<file path="config.mk">
export PLATFORM = ihp-sg13g2
export DESIGN_NAME = dac_spi_multich
export DESIGN_NICKNAME = d
export VERILOG_FILES = /design/src/rtl/dac_spi_multich.sv
export SDC_FILE = /design/constraint.sdc
export NUM_CORES = 1
export LEC_CHECK = 0
export ABC_AREA = 1
export BUFFER_PORTS_ARGS = -buffer_cell sg13g2_buf_2
export CAP_MARGIN = 5
export CORE_MARGIN = 22
export CORE_UTILIZATION = 50
export DETAILED_ROUTE_END_ITERATION = 6
export PLACE_DENSITY = 0.77
export SYNTH_ARGS = -nofsm -noshare
export SYNTH_HDL_FRONTEND = slang
export SYNTH_SLANG_ARGS = --single-unit
</file>
<file path="constraint.sdc">
create_clock -name clk -period 0.9 [get_ports clk]
set_input_delay 0.09 -clock clk [delete_from_list [all_inputs] [get_ports clk]]
set_output_delay 0.09 -clock clk [all_outputs]
set_load 0.01 [all_outputs]
</file>
<file path="src/rtl/dac_spi_multich.sv">
// dac_spi_multich: scans the enabled channel words out to a SPI DAC, one chip-select frame per channel.
// Frame = DATA_W bits MSB first (sclk high then low per bit), a hold phase with sclk high, then a cs_n-high gap.
module dac_spi_multich #(
  parameter int DATA_W  = 16,
  parameter int NCH     = 2,
  parameter int CLK_DIV = 4,
  parameter int CS_GAP  = 2,
  localparam int IDX_W  = NCH > 1 ? $clog2(NCH) : 1
) (
  input  logic                    clk,
  input  logic                    rst_n,
  input  logic                    sending_start,
  input  logic [NCH-1:0]          ch_en,
  input  logic [NCH*DATA_W-1:0]   ch_data,
  output logic                    busy,
  output logic                    sending_done,
  output logic [IDX_W-1:0]        ch_idx,
  output logic                    dac_cs_n,
  output logic                    dac_sclk,
  output logic                    dac_din
);
  localparam int CNT_MAX = CLK_DIV > CS_GAP ? CLK_DIV : CS_GAP;
  localparam int CNT_W   = CNT_MAX > 1 ? $clog2(CNT_MAX) : 1;
  localparam int BIT_W   = DATA_W > 1 ? $clog2(DATA_W) : 1;

  typedef enum logic [2:0] {IDLE, SHIFT, HOLD, GAP, DONE} state_t;

  state_t                state_q, state_d;
  logic [CNT_W-1:0]      cnt_q, cnt_d;
  logic [BIT_W-1:0]      bit_q, bit_d;
  logic                  ph_q, ph_d;
  logic [NCH-1:0]        en_q, en_d;
  logic [NCH*DATA_W-1:0] data_q, data_d;
  logic [IDX_W-1:0]      idx_q, idx_d, first_idx, next_idx;
  logic                  has_next, div_end, gap_end;
  logic [DATA_W-1:0]     word;

  // Descending scan leaves the lowest qualifying index in each result.
  always_comb begin
    first_idx = '0;
    next_idx  = '0;
    has_next  = 1'b0;
    for (int k = NCH - 1; k >= 0; k--) begin
      if (ch_en[k]) first_idx = IDX_W'(k);
      if (en_q[k] && IDX_W'(k) > idx_q) begin
        next_idx = IDX_W'(k);
        has_next = 1'b1;
      end
    end
  end

  assign div_end = cnt_q == CNT_W'(CLK_DIV - 1);
  assign gap_end = cnt_q == CNT_W'(CS_GAP - 1);
  assign word    = data_q[idx_q*DATA_W +: DATA_W];

  always_comb begin
    state_d = state_q;
    cnt_d   = cnt_q + CNT_W'(1);
    bit_d   = bit_q;
    ph_d    = ph_q;
    en_d    = en_q;
    data_d  = data_q;
    idx_d   = idx_q;
    case (state_q)
      IDLE: begin
        cnt_d = '0;
        if (sending_start) begin
          state_d = |ch_en ? SHIFT : DONE;
          if (|ch_en) begin
            en_d   = ch_en;
            data_d = ch_data;
            idx_d  = first_idx;
            bit_d  = BIT_W'(DATA_W - 1);
            ph_d   = 1'b0;
          end
        end
      end
      SHIFT: if (div_end) begin
        cnt_d = '0;
        ph_d  = ~ph_q;
        if (ph_q) begin
          bit_d   = bit_q - BIT_W'(1);
          state_d = bit_q == '0 ? HOLD : SHIFT;
        end
      end
      HOLD: if (div_end) begin
        cnt_d   = '0;
        state_d = GAP;
      end
      GAP: if (gap_end) begin
        cnt_d   = '0;
        state_d = has_next ? SHIFT : DONE;
        idx_d   = has_next ? next_idx : idx_q;
        bit_d   = BIT_W'(DATA_W - 1);
        ph_d    = 1'b0;
      end
      default: begin
        cnt_d   = '0;
        state_d = IDLE;
      end
    endcase
  end

  always_ff @(posedge clk or negedge rst_n) begin
    if (!rst_n) begin
      state_q <= IDLE;
      cnt_q   <= '0;
      bit_q   <= '0;
      ph_q    <= 1'b0;
      en_q    <= '0;
      data_q  <= '0;
      idx_q   <= '0;
    end else begin
      state_q <= state_d;
      cnt_q   <= cnt_d;
      bit_q   <= bit_d;
      ph_q    <= ph_d;
      en_q    <= en_d;
      data_q  <= data_d;
      idx_q   <= idx_d;
    end
  end

  assign busy         = state_q == SHIFT || state_q == HOLD || state_q == GAP;
  assign sending_done = state_q == DONE;
  assign ch_idx       = idx_q;
  assign dac_cs_n     = !(state_q == SHIFT || state_q == HOLD);
  assign dac_sclk     = !(state_q == SHIFT && ph_q);
  assign dac_din      = state_q == SHIFT && word[bit_q];
endmodule

</file>
* Word-level counts from Yosys, hierarchy flattened *
Cells that the tools add are included.

cells by class
  mux-type cells = 33
  equality and inequality tests = 13
  add/subtract/negate cells = 2
  shift operators = 1
  reduce and logical (&&, ||, !) cells = 18
  bitwise logic cells = 1
  magnitude comparators = 2

operators with widths
  operator               number
  $shiftx A32 B6 Y16     1
  $mux W3                7
  $mux W4                5
  $reduce_and A5 Y1      3
  $ne A2 B2 Y1 const B   7
  $mux W1                12
  $pmux W3 S4            1
  $pmux W4 S3            1
  $eq A3 B2 Y1 const B   2
  $mux W2                3
  $reduce_and A6 Y1      1
  $lt A4 B5 Y1 const B   1
  $bmux W1 S4            1
  $logic_not A4 Y1       1
  $pmux W2 S2            1
  $reduce_or A2 Y1       2
  $sub A4 B1 Y4 const B  1
  $eq A3 B1 Y1 const B   1
  $eq A3 B3 Y1 const B   1
  $logic_and A1 B1 Y1    3
  $logic_not A3 Y1       1
  $pmux W1 S3            1
  $reduce_and A3 Y1      1
  $reduce_bool A3 Y1     1
  other kinds (9)        11

storage, ports and cells
  logic and storage cells = 77
  input bits = 37
  output and inout bits = 6
  register bits = 45

* Depth between registers and ports, before layout *
Gate-level depths: netlist (run 1).

  depth after elaboration = 6
  mapped depth = 10
  mapped depth without buffers = 9

* Worst setup path before layout (run 1) *
No wires, ideal clock.

  kind = register -> register
  start = register state_q[1]
  end = register bit_q[3]
  data required time = 0.772 ns
  setup slack = -0.089 ns
  stages on the path, launching flop included = 10
  period minus slack after synthesis = 0.989 ns
  path buffers = 1
  library setup time = 0.128 ns
  arrival time = 0.860 ns
  cell sequence = dfrbpq_1 inv_2 nand3_1 buf_4 a21oi_2 nor2_2 nand3_1 nor2_2 nand2_1 o21ai_1

on the way
  longest elaborated chain between the ends = 3
  elaborated cells on any way between the ends = 11
  those cells by class = eq/ne (7); mux (1); reduce/logical (3)

RTL lines
  element                                                                     RTL line  text
  start: declaration                                                          28        state_t state_q, state_d;
  start signal: assignment                                                    114       state_q <= state_d;
  $eq A3 B2 Y1, or another cell as far along                                  64        case (state_q)
  $ne A2 B2 Y1 (no source line) / $reduce_bool A3 Y1 (equally long branches)  n/a
  $reduce_and A6 Y1 (no source line)                                          n/a
  end signal: assignment                                                      116       bit_q <= bit_d;
  end: declaration                                                            30        logic [BIT_W-1:0] bit_q, bit_d;

Parallel ways exist; a longest one is shown, timed or not.
A chain may end at the register's enable or synchronous reset.

* Worst setup path in the final report (run 1) *
  start = register bit_q[1]
  end = output port dac_din

on the way
  longest elaborated chain between the ends = 3

RTL lines
  element                        RTL line  text
  $bmux W1 S4                    129       assign dac_din = state_q == SHIFT && word[bit_q];
  $mux W1 (implied by the code)  129
  $logic_and A1 B1 Y1            129
  end: declaration               20        output logic dac_din

Every way passes these cells. The select of a mux whose other input is x is not followed.

==> reports/metrics.cfg, run 1 <==
[status]
outcome = finished, violations left
violations = negative setup slack

[logic_synthesis]
syn-cell-area_um2 = 4120
postSynthRegisterBits = 44
synth.yosys.warnings = 1
synthesis.area_per_instance_um2 = 16.3
synth_cell_type_count = 24
synthCells = 253
postSynthNetCount = 290
ys_seq_area_share_pct = 52.3

[die]
die-area_um2 = 18200
row_count = 23
initial_utilization_pct = 52.3
num_tap_cells = 0
dieWidth_um = 135
core_area_um2 = 7890
io_pins = 43
die_height_um = 135

[finish]
layout-drive-gt1-share_pct = 35.4
stdcell_area_um2 = 5760
area_growth_from_synthesis_to_final_layout_pct = 39.6
fin_nets = 416
num_antenna_cells = 0
finish.cell_count_without_fillers = 381
fillCellCount = 344

[global_route]
grt_start_max_net_pins = 9
groute.layer.metal4.usage_pct = 0.158
top_usage_layer = Metal2
total_global_routing_overflow = 0
grtUsagemetal3_pct = 10.3
number_of_global_route_vias_before_repair = 2187
number_of_antenna_violations_at_the_first_check_in_global_routing = 0
grtUsagemetal2_pct = 17.6
first_pass_grt_wire_length_mm = 13.4
track_usage_pct = 6.77

[worst_setup_path]
crit_top_cell = sg13g2_nand3_1
critPathArrivalTime_ns = 1.21
rr_startpoint = state_q[1]
critical-path-max-stage-delay_ns = 0.26
crit_path_end_kind = output pin
critPathMaxFanout = 7
setup.worst_path.class = reg -> out
cp.required_ns = 0.81
critPathLaunchType = flop
cp-startpoint = bit_q[1]
cp_cell_sequence = buf_8, nand2_2, o21ai_1, nand2_1, nand3_1, nand3_1, nand3_1, nor2b_1, buf_2
crit_path_top_delay_cell = sg13g2_dfrbpq_2

[placement]
detailedPlacementHpwl_mm = 6.34
cell_area_after_placement_um2 = 4970
pre_cts_slack_ns = -0.156
routabilityCongestion = 0.502
cell_count_after_placement = 346
portBuffers = 42

[sta]
worstMarginPinSlew_ns = 0.234
setup_repair_after_global_routing_missed_its_margin = true
timing.max_slew.rel_slack_pct = 90.7
fanout_violations = 0
clock_skew_ns = 0.00463
final_critical_path_setup_slack_ns = -0.399
tns_ns = -6.46
finalMaxSlewViolations = 0
final.period_utilization_pct = 144
final_hold_viol_count = 0
setup_viol = 46
layout_min_cycle_time_ns = 1.30
fmax_ghz = 0.770

[cts]
cts_buffer_depth = 2
clock_tree_from_tritoncts = built
numCtsBuffers = 9
clock-root-buffer = sg13g2_buf_4
cts_htree_levels = 3
cts_hold_buffers = 0
insertion_delay_ns = 0.23
clk_pin_slew_worst_paths_ns = 0.04
clock-sinks = 44

[flow_run]
max_cap_violations = 0

[power]
leakage_nw = 183
power_per_cell_area_nw_per_um2 = 1740
fin_total_pwr_mw = 10.0
irDropWorstVdd_uv = 17600

[routing]
detailedRoute.firstIterationViolations = 130
antenna_left = 0
drt-total-wl_mm = 8.96
drc = 0
route.detailed.vias_per_inst = 5.61
routedLengthmetal2_mm = 4.81
route.metal4.wl_um = 462
firstDrtPassIters = 4
routed-via-count = 2138
post_drt_wl_per_cell_um = 23.5
route.metal3.wl_mm = 3.69

[hold_path]
worstHoldPathType = in -> reg
hp-start = ch_data[18]

power breakdown:
| group | switching [mW] | total (mW) | internal [mW] |
|---|---|---|---|
| Combinational | 2.22 | 4.79 | 2.58 |
| Clock | 0.424 | 0.805 | 0.381 |
| Sequential | 0.407 | 4.40 | 3.99 |
| Total | 3.05 | 10.0 | 6.95 |
timing repair:
action | in CTS | in global routing
gates resized for setup | 50 | 28
setup endpoints to repair | 42 | 48
setup buffers | 19 | 6
pin swaps | 9 | 18
layer usage:
layer   vias to the layer above  share of wire, %
Metal2                      922                54
Metal1                     1129                 -
Metal5                        -                 0
Metal4                        0               5.2
Metal3                       87                41
worst max-delay path: cells and delay by family, from the launching register on:
family | cells | cell delay, ns
buffers and inverters | 2 | 0.21
flip-flops | 1 | 0.26
AO/OA/AOI/OAI | 1 | 0.06
AND/OR/NAND/NOR | 6 | 0.45
sequential cells by signal, indices dropped and copies added (netlist names):
signal / count
ph_q: 1
cnt_q: 2
state_q: 3
ch_idx: 1
data_q: 32
en_q: 1
bit_q: 4
layout by cell type, fill, tap and decap left out, drive strengths merged:
cell type	netlist	final
o21ai	17	17
xnor2	2	2
a21o	2	2
nor2b	4	4
inv	30	34
dfrbpq	44	44
mux2	22	22
nor3	3	3
a21oi	19	19
a22oi	1	1
nand3	30	30
nor2	21	21
nand2b	11	11
buf	10	134
nand2	37	37
area by class of cell:
cell class | count | area, um2 | share of cell area (%)
Timing Repair Buffer | 125 | 1430 | 24.9
Sequential cell | 44 | 2160 | 37.6
Clock buffer | 9 | 131 | 2.27
Inverter | 30 | 205 | 3.56
Multi-Input combinational cell | 169 | 1800 | 31.3
Clock inverter | 4 | 21.8 | 0.378
synth_stat cells:
master | instances | area [um2]
sg13g2_buf_2 | 2 | 18.1
sg13g2_nor3_1 | 2 | 18.1
sg13g2_dfrbpq_1 | 44 | 2160
sg13g2_buf_4 | 5 | 72.6
sg13g2_a22oi_1 | 1 | 10.8
sg13g2_inv_2 | 4 | 29.0
sg13g2_nor3_2 | 1 | 16.3
sg13g2_mux2_1 | 22 | 399
sg13g2_nand2_2 | 1 | 10.9
sg13g2_o21ai_1 | 17 | 154
sg13g2_nand2_1 | 36 | 261
sg13g2_inv_1 | 25 | 136
sg13g2_a21o_1 | 2 | 25.4
sg13g2_a21oi_1 | 17 | 154
sg13g2_inv_4 | 1 | 10.9
sg13g2_a21oi_2 | 2 | 29.0
sg13g2_nand2b_1 | 11 | 99.8
sg13g2_xnor2_1 | 2 | 29.0
sg13g2_nor2_1 | 19 | 138
sg13g2_nor2b_1 | 3 | 27.2
sg13g2_nor2_2 | 2 | 21.8
sg13g2_nand3_1 | 30 | 272
sg13g2_nor2b_2 | 1 | 12.7
sg13g2_buf_1 | 3 | 21.8
cells by family (layout without fill, tap and decap cells):
logic type / Yosys count / in the layout / share of synthesized area (%)
DFF: 44 / 44 / 52.3
AOI/OAI and AO/OA: 39 / 39 / 9.06
xor gates and xnor gates: 2 / 2 / 0.704
buffers and inverters: 40 / 168 / 7.00
and+or+nand+nor: 106 / 106 / 21.3
muxes: 22 / 22 / 9.68
per-stage QoR:
stage                     util (%)  hold slack, ns
after global placement        63.1           0.264
after detailed placement      63.1           0.277
final                         73.0          0.0330
after CTS                     70.0          0.0295
after global routing          73.0          0.0180
after floorplan                  -           0.187
final timing paths:
kind | endpoint | slack (ns) | cells past startpoint
hold / removal | data_q[18] | 0.03 | 3
max in group asynchronous | data_q[19] | 0.49 | 3
setup / recovery | dac_din | -0.40 | 9
min in group asynchronous | data_q[25] | 0.10 | 1
setup reg to reg | bit_q[0] | -0.26 | 9
hold reg to reg | data_q[6] | 0.30 | 2
Note: power is estimated with default switching activity, not from simulation.
==> inputs of run 2 (changes only) <==
CTS_BUF_LIST = sg13g2_buf_16   (was default)
CTS_CLUSTER_SIZE = 7   (was default)
==> reports/metrics.cfg, run 2 (synthesized netlist as in run 1, its figures left out) <==
[status]
outcome = finished, violations left
violations = negative setup slack

[finish]
fillCellCount = 296
num_antenna_cells = 0
mostFrequentLayoutCell = sg13g2_buf_2
fin_nets = 419
layout-drive-gt1-share_pct = 37.0
area_growth_from_synthesis_to_final_layout_pct = 49.9
stdcell_area_um2 = 6180
seq_area_um2 = 2160
largest-register = data_q
biggestRegsByFlops = data_q (32), bit_q (4), state_q (3)
mostFrequentLayoutCells = sg13g2_buf_2 (55), sg13g2_buf_1 (50), sg13g2_dfrbpq_1 (39)
max_ffs_per_register = 32
multi_input_gate_area_um2 = 1810
finish.cell_count_without_fillers = 384

[placement]
detailedPlacementHpwl_mm = 6.34
cell_count_after_placement = 346
cell_area_after_placement_um2 = 4970
portBuffers = 42
routabilityCongestion = 0.502

[hold_path]
worstHoldPathType = in -> reg
hold_depth = 3

[die]
io_pins = 43
row_count = 23
initial_utilization_pct = 52.3
die_height_um = 135
core_area_um2 = 7890
dieWidth_um = 135
die-area_um2 = 18200
num_tap_cells = 0

[global_route]
grt_start_max_net_pins = 9
track_usage_pct = 6.94
total_global_routing_overflow = 0
number_of_antenna_violations_at_the_first_check_in_global_routing = 0
first_pass_grt_wire_length_mm = 13.5
number_of_global_route_vias_before_repair = 2204

[worst_setup_path]
critPathLaunchType = flop
critPathArrivalTime_ns = 1.16
r2r.worst_path.cells = 10
setup.worst_path.class = reg -> out
crit_path_end_kind = output pin
critPathMaxFanout = 6
cp.required_ns = 0.81

[power]
irDropWorstVdd_uv = 15700
leakage_nw = 173
fin_total_pwr_mw = 11.6
power_per_cell_area_nw_per_um2 = 1880

[routing]
routed-via-count = 2267
route.metal4.wl_um = 788
post_drt_wl_per_cell_um = 25.3
drt-total-wl_mm = 9.72
drc = 0
antenna_left = 0
route.metal3.wl_mm = 4.05
detailedRoute.firstIterationViolations = 128
firstDrtPassIters = 4
highest-signal-layer = Metal4
routedLengthmetal2_mm = 4.88
route.detailed.vias_per_inst = 5.90

[flow_run]
max_cap_violations = 0

[cts]
numCtsBuffers = 9
cts_hold_buffers = 0
clock_tree_from_tritoncts = built
insertion_delay_ns = 0.16
clock-root-buffer = sg13g2_buf_16
cts_htree_levels = 3
clock-sinks = 44
clk_pin_slew_worst_paths_ns = 0.02
cts_buffer_depth = 2

[sta]
setup_repair_after_global_routing_missed_its_margin = true
finalMaxSlewViolations = 0
fmax_ghz = 0.803
final_hold_viol_count = 0
layout_min_cycle_time_ns = 1.25
fanout_violations = 0
clock_skew_ns = 0.00218
final_critical_path_setup_slack_ns = -0.346
setup_viol = 46
worstMarginPinSlew_ns = 0.258
timing.max_slew.rel_slack_pct = 89.7
final.period_utilization_pct = 138

run 2: cell count changes in the layout (fill, tap and decap cells not counted), moves of 3 or more:
cell | previous run | this run
sg13g2_buf_16 | 4 | 17
sg13g2_buf_2 | 52 | 55
sg13g2_buf_8 | 17 | 14
sg13g2_buf_4 | 9 | 1
sg13g2_inv_4 | 6 | 3
run 2: layer usage:
metal   vias up  GRT usage (%)
Metal5        -              0
Metal4        0          0.211
Metal1     1131              -
Metal3      124           10.9
Metal2     1012           17.5
run 2: worst max-delay path, stage by stage (launching register included):
cell and delay [ns]:
sg13g2_dfrbpq_2 0.25, sg13g2_buf_8 0.11, sg13g2_nand2_1 0.05, sg13g2_o21ai_1 0.07, sg13g2_nand2_1 0.10, sg13g2_nand3_1 0.06
sg13g2_nand3_1 0.11, sg13g2_nand3_1 0.06, sg13g2_nor2b_2 0.10, sg13g2_buf_2 0.09
run 2: what timing repair did:
action,4_1_cts,5_1_grt
setup endpoints to repair,42,46
pin swaps,16,16
gates resized for setup,46,40
setup buffers,20,9
run 2: power breakdown:
group	switching, mW	internal (mW)	total, mW
clock	0.614	1.46	2.08
sequential	0.396	4.01	4.40
combinational	2.40	2.76	5.16
total	3.41	8.23	11.6
run 2: cell type report:
class,count,area share (%)
flip-flops and latches,44,35.0
multi-input cells,169,29.3
repair buffers,128,25.4
clock buffers,9,6.60
inverters,30,3.32
clock inverters,4,0.352
run 2: metrics by stage:
step           hold WS, ns  util, %  setup TNS (ns)  worst slack, ns
2_1_floorplan        0.187        -          -0.221          -0.0572
3_3_place_gp         0.264     63.1           -2.48           -0.143
3_5_place_dp         0.277     63.1           -3.32           -0.156
4_1_cts             0.0940     73.1           -5.13           -0.264
5_1_grt             0.0965     78.4           -9.23           -0.425
6_report             0.102     78.4           -7.14           -0.346
run 2: path summary, 6_finish.rpt:
kind	from	to	slack, ns
worst min-delay path	ch_data[18]	data_q[18]	0.10
worst min register to register	data_q[6]	data_q[6]	0.29
worst max register to register	state_q[2]	bit_q[3]	-0.30
worst max-delay path	bit_q[1]	dac_din	-0.35
max in group asynchronous	rst_n	en_q[1]	0.40
min in group asynchronous	rst_n	bit_q[1]	0.17
==> inputs of run 3 (changes only) <==
BUFFER_PORTS_ARGS = default   (was -buffer_cell sg13g2_buf_2)
CORE_UTILIZATION = 40   (was 50)
DONT_BUFFER_PORTS = 1   (was default)
PLACE_DENSITY = default   (was 0.77)
==> reports/metrics.cfg, run 3 (synthesized netlist as in run 1, its figures left out) <==
[flow_run]
max_cap_violations = 0

[worst_setup_path]
critPathArrivalTime_ns = 1.01
r2r.worst_path.cells = 11
worst_r2r_endpoint = bit_q[1]
cp.required_ns = 0.81
setup.worst_path.class = reg -> out
crit_path_end_kind = output pin
rr_startpoint = state_q[2]
critPathMaxFanout = 6
critPathLaunchType = flop
worst-r2r-setup-slack_ns = -0.19

[sta]
clock_skew_ns = 0.00302
final.period_utilization_pct = 122
worstMarginPinSlew_ns = 0.188
finalMaxSlewViolations = 0
setup_viol = 45
final_critical_path_setup_slack_ns = -0.195
timing.max_slew.rel_slack_pct = 92.5
fmax_ghz = 0.913
fanout_violations = 0
setup_repair_after_global_routing_missed_its_margin = true
layout_min_cycle_time_ns = 1.10
final_hold_viol_count = 0

[cts]
clock_tree_from_tritoncts = built
numCtsBuffers = 9
cts_htree_levels = 3
clk_pin_slew_worst_paths_ns = 0.02
cts_buffer_depth = 2
insertion_delay_ns = 0.16
clock-root-buffer = sg13g2_buf_16
cts_hold_buffers = 0
clock-sinks = 44

[die]
io_pins = 43
die-area_um2 = 21200
die_height_um = 146
num_tap_cells = 0
row_count = 26
core_area_um2 = 9950
dieWidth_um = 146
initial_utilization_pct = 41.4

[placement]
cell_count_after_placement = 303
portBuffers = 0
pre_cts_slack_ns = -0.201
detailedPlacementHpwl_mm = 5.93
routabilityCongestion = 0.505

[global_route]
number_of_antenna_violations_at_the_first_check_in_global_routing = 0
track_usage_pct = 5.45
number_of_global_route_vias_before_repair = 2011
total_global_routing_overflow = 0
first_pass_grt_wire_length_mm = 12.8
grt_start_max_net_pins = 45

[finish]
mostFrequentLayoutCells = sg13g2_buf_1 (45), sg13g2_dfrbpq_1 (39), sg13g2_nand2_1 (32)
finish.cell_count_without_fillers = 336
layout-drive-gt1-share_pct = 26.5
biggestRegsByFlops = data_q (32), bit_q (4), state_q (3)
area_growth_from_synthesis_to_final_layout_pct = 37.4
num_antenna_cells = 0
largest-register = data_q
fin_nets = 371
max_ffs_per_register = 32
mostFrequentLayoutCell = sg13g2_buf_1
fillCellCount = 526

[routing]
post_drt_wl_per_cell_um = 23.8
drc = 0
drt-total-wl_mm = 8.00
firstDrtPassIters = 4
routed-via-count = 1873
route.detailed.vias_per_inst = 5.57
antenna_left = 0
detailedRoute.firstIterationViolations = 109

[status]
violations = negative setup slack
outcome = finished, violations left

[hold_path]
worstHoldPathType = in -> async

[run 3: cell type report]
type | instances | area [um2] | share of cell area, %
timing repair buffer | 80 | 1090 | 19.3
clock buffer | 9 | 408 | 7.21
sequential | 44 | 2160 | 38.2
multi-input combinational | 169 | 1770 | 31.2
clock inverter | 4 | 21.8 | 0.384
inverter | 30 | 210 | 3.72
[run 3: critical path, stage by stage, from the launching register on]
cell and delay (ns):
sg13g2_dfrbpq_2 0.21, sg13g2_buf_2 0.11, sg13g2_buf_1 0.08, sg13g2_nand2b_1 0.07, sg13g2_nand3_1 0.04, sg13g2_nand3_1 0.09
sg13g2_nand3_1 0.05, sg13g2_nand3_1 0.07, sg13g2_nor2b_2 0.11
[run 3: what timing repair did]
action	CTS	global route
endpoints found under the setup margin	46	46
resized for setup	52	28
pin swaps	12	9
setup buffers	21	6
[run 3: through the flow]
| stage | setup TNS, ns | area [um2] | util [%] | hold slack [ns] |
|---|---|---|---|---|
| 4_1_cts | -3.13 | 5410 | 54.3 | 0.0176 |
| 5_1_grt | -8.52 | 5660 | 56.9 | 0.0146 |
| 3_5_place_dp | -4.86 | 4560 | 45.8 | 0.210 |
| 3_3_place_gp | -4.45 | 4560 | 45.8 | 0.209 |
| 6_report | -5.36 | 5660 | 56.9 | 0.0285 |
| 2_1_floorplan | -0.221 | 4130 | - | 0.187 |
[run 3: per-layer routing]
layer	track usage, %	wire length [um]	up-vias
Metal5	0	0	-
Metal2	13.8	4280	813
Metal1	-	-	1028
Metal4	0	148	0
Metal3	8.65	3580	32
[run 3: worst max-delay path by stage]
| stage | end | startpoint | slack, ns |
|---|---|---|---|
| floorplan | bit_q[3] | state_q[1] | -0.06 |
| CTS | dac_din | bit_q[1] | -0.20 |
| detailed placement | bit_q[3] | state_q[0] | -0.20 |
| global route | dac_din | bit_q[1] | -0.29 |
| global placement | bit_q[3] | state_q[0] | -0.20 |
| finish | dac_din | bit_q[1] | -0.20 |
Power of run 3 is not shown: default switching activity piles up to over one toggle a cycle in this logic, so the estimate is an artifact.
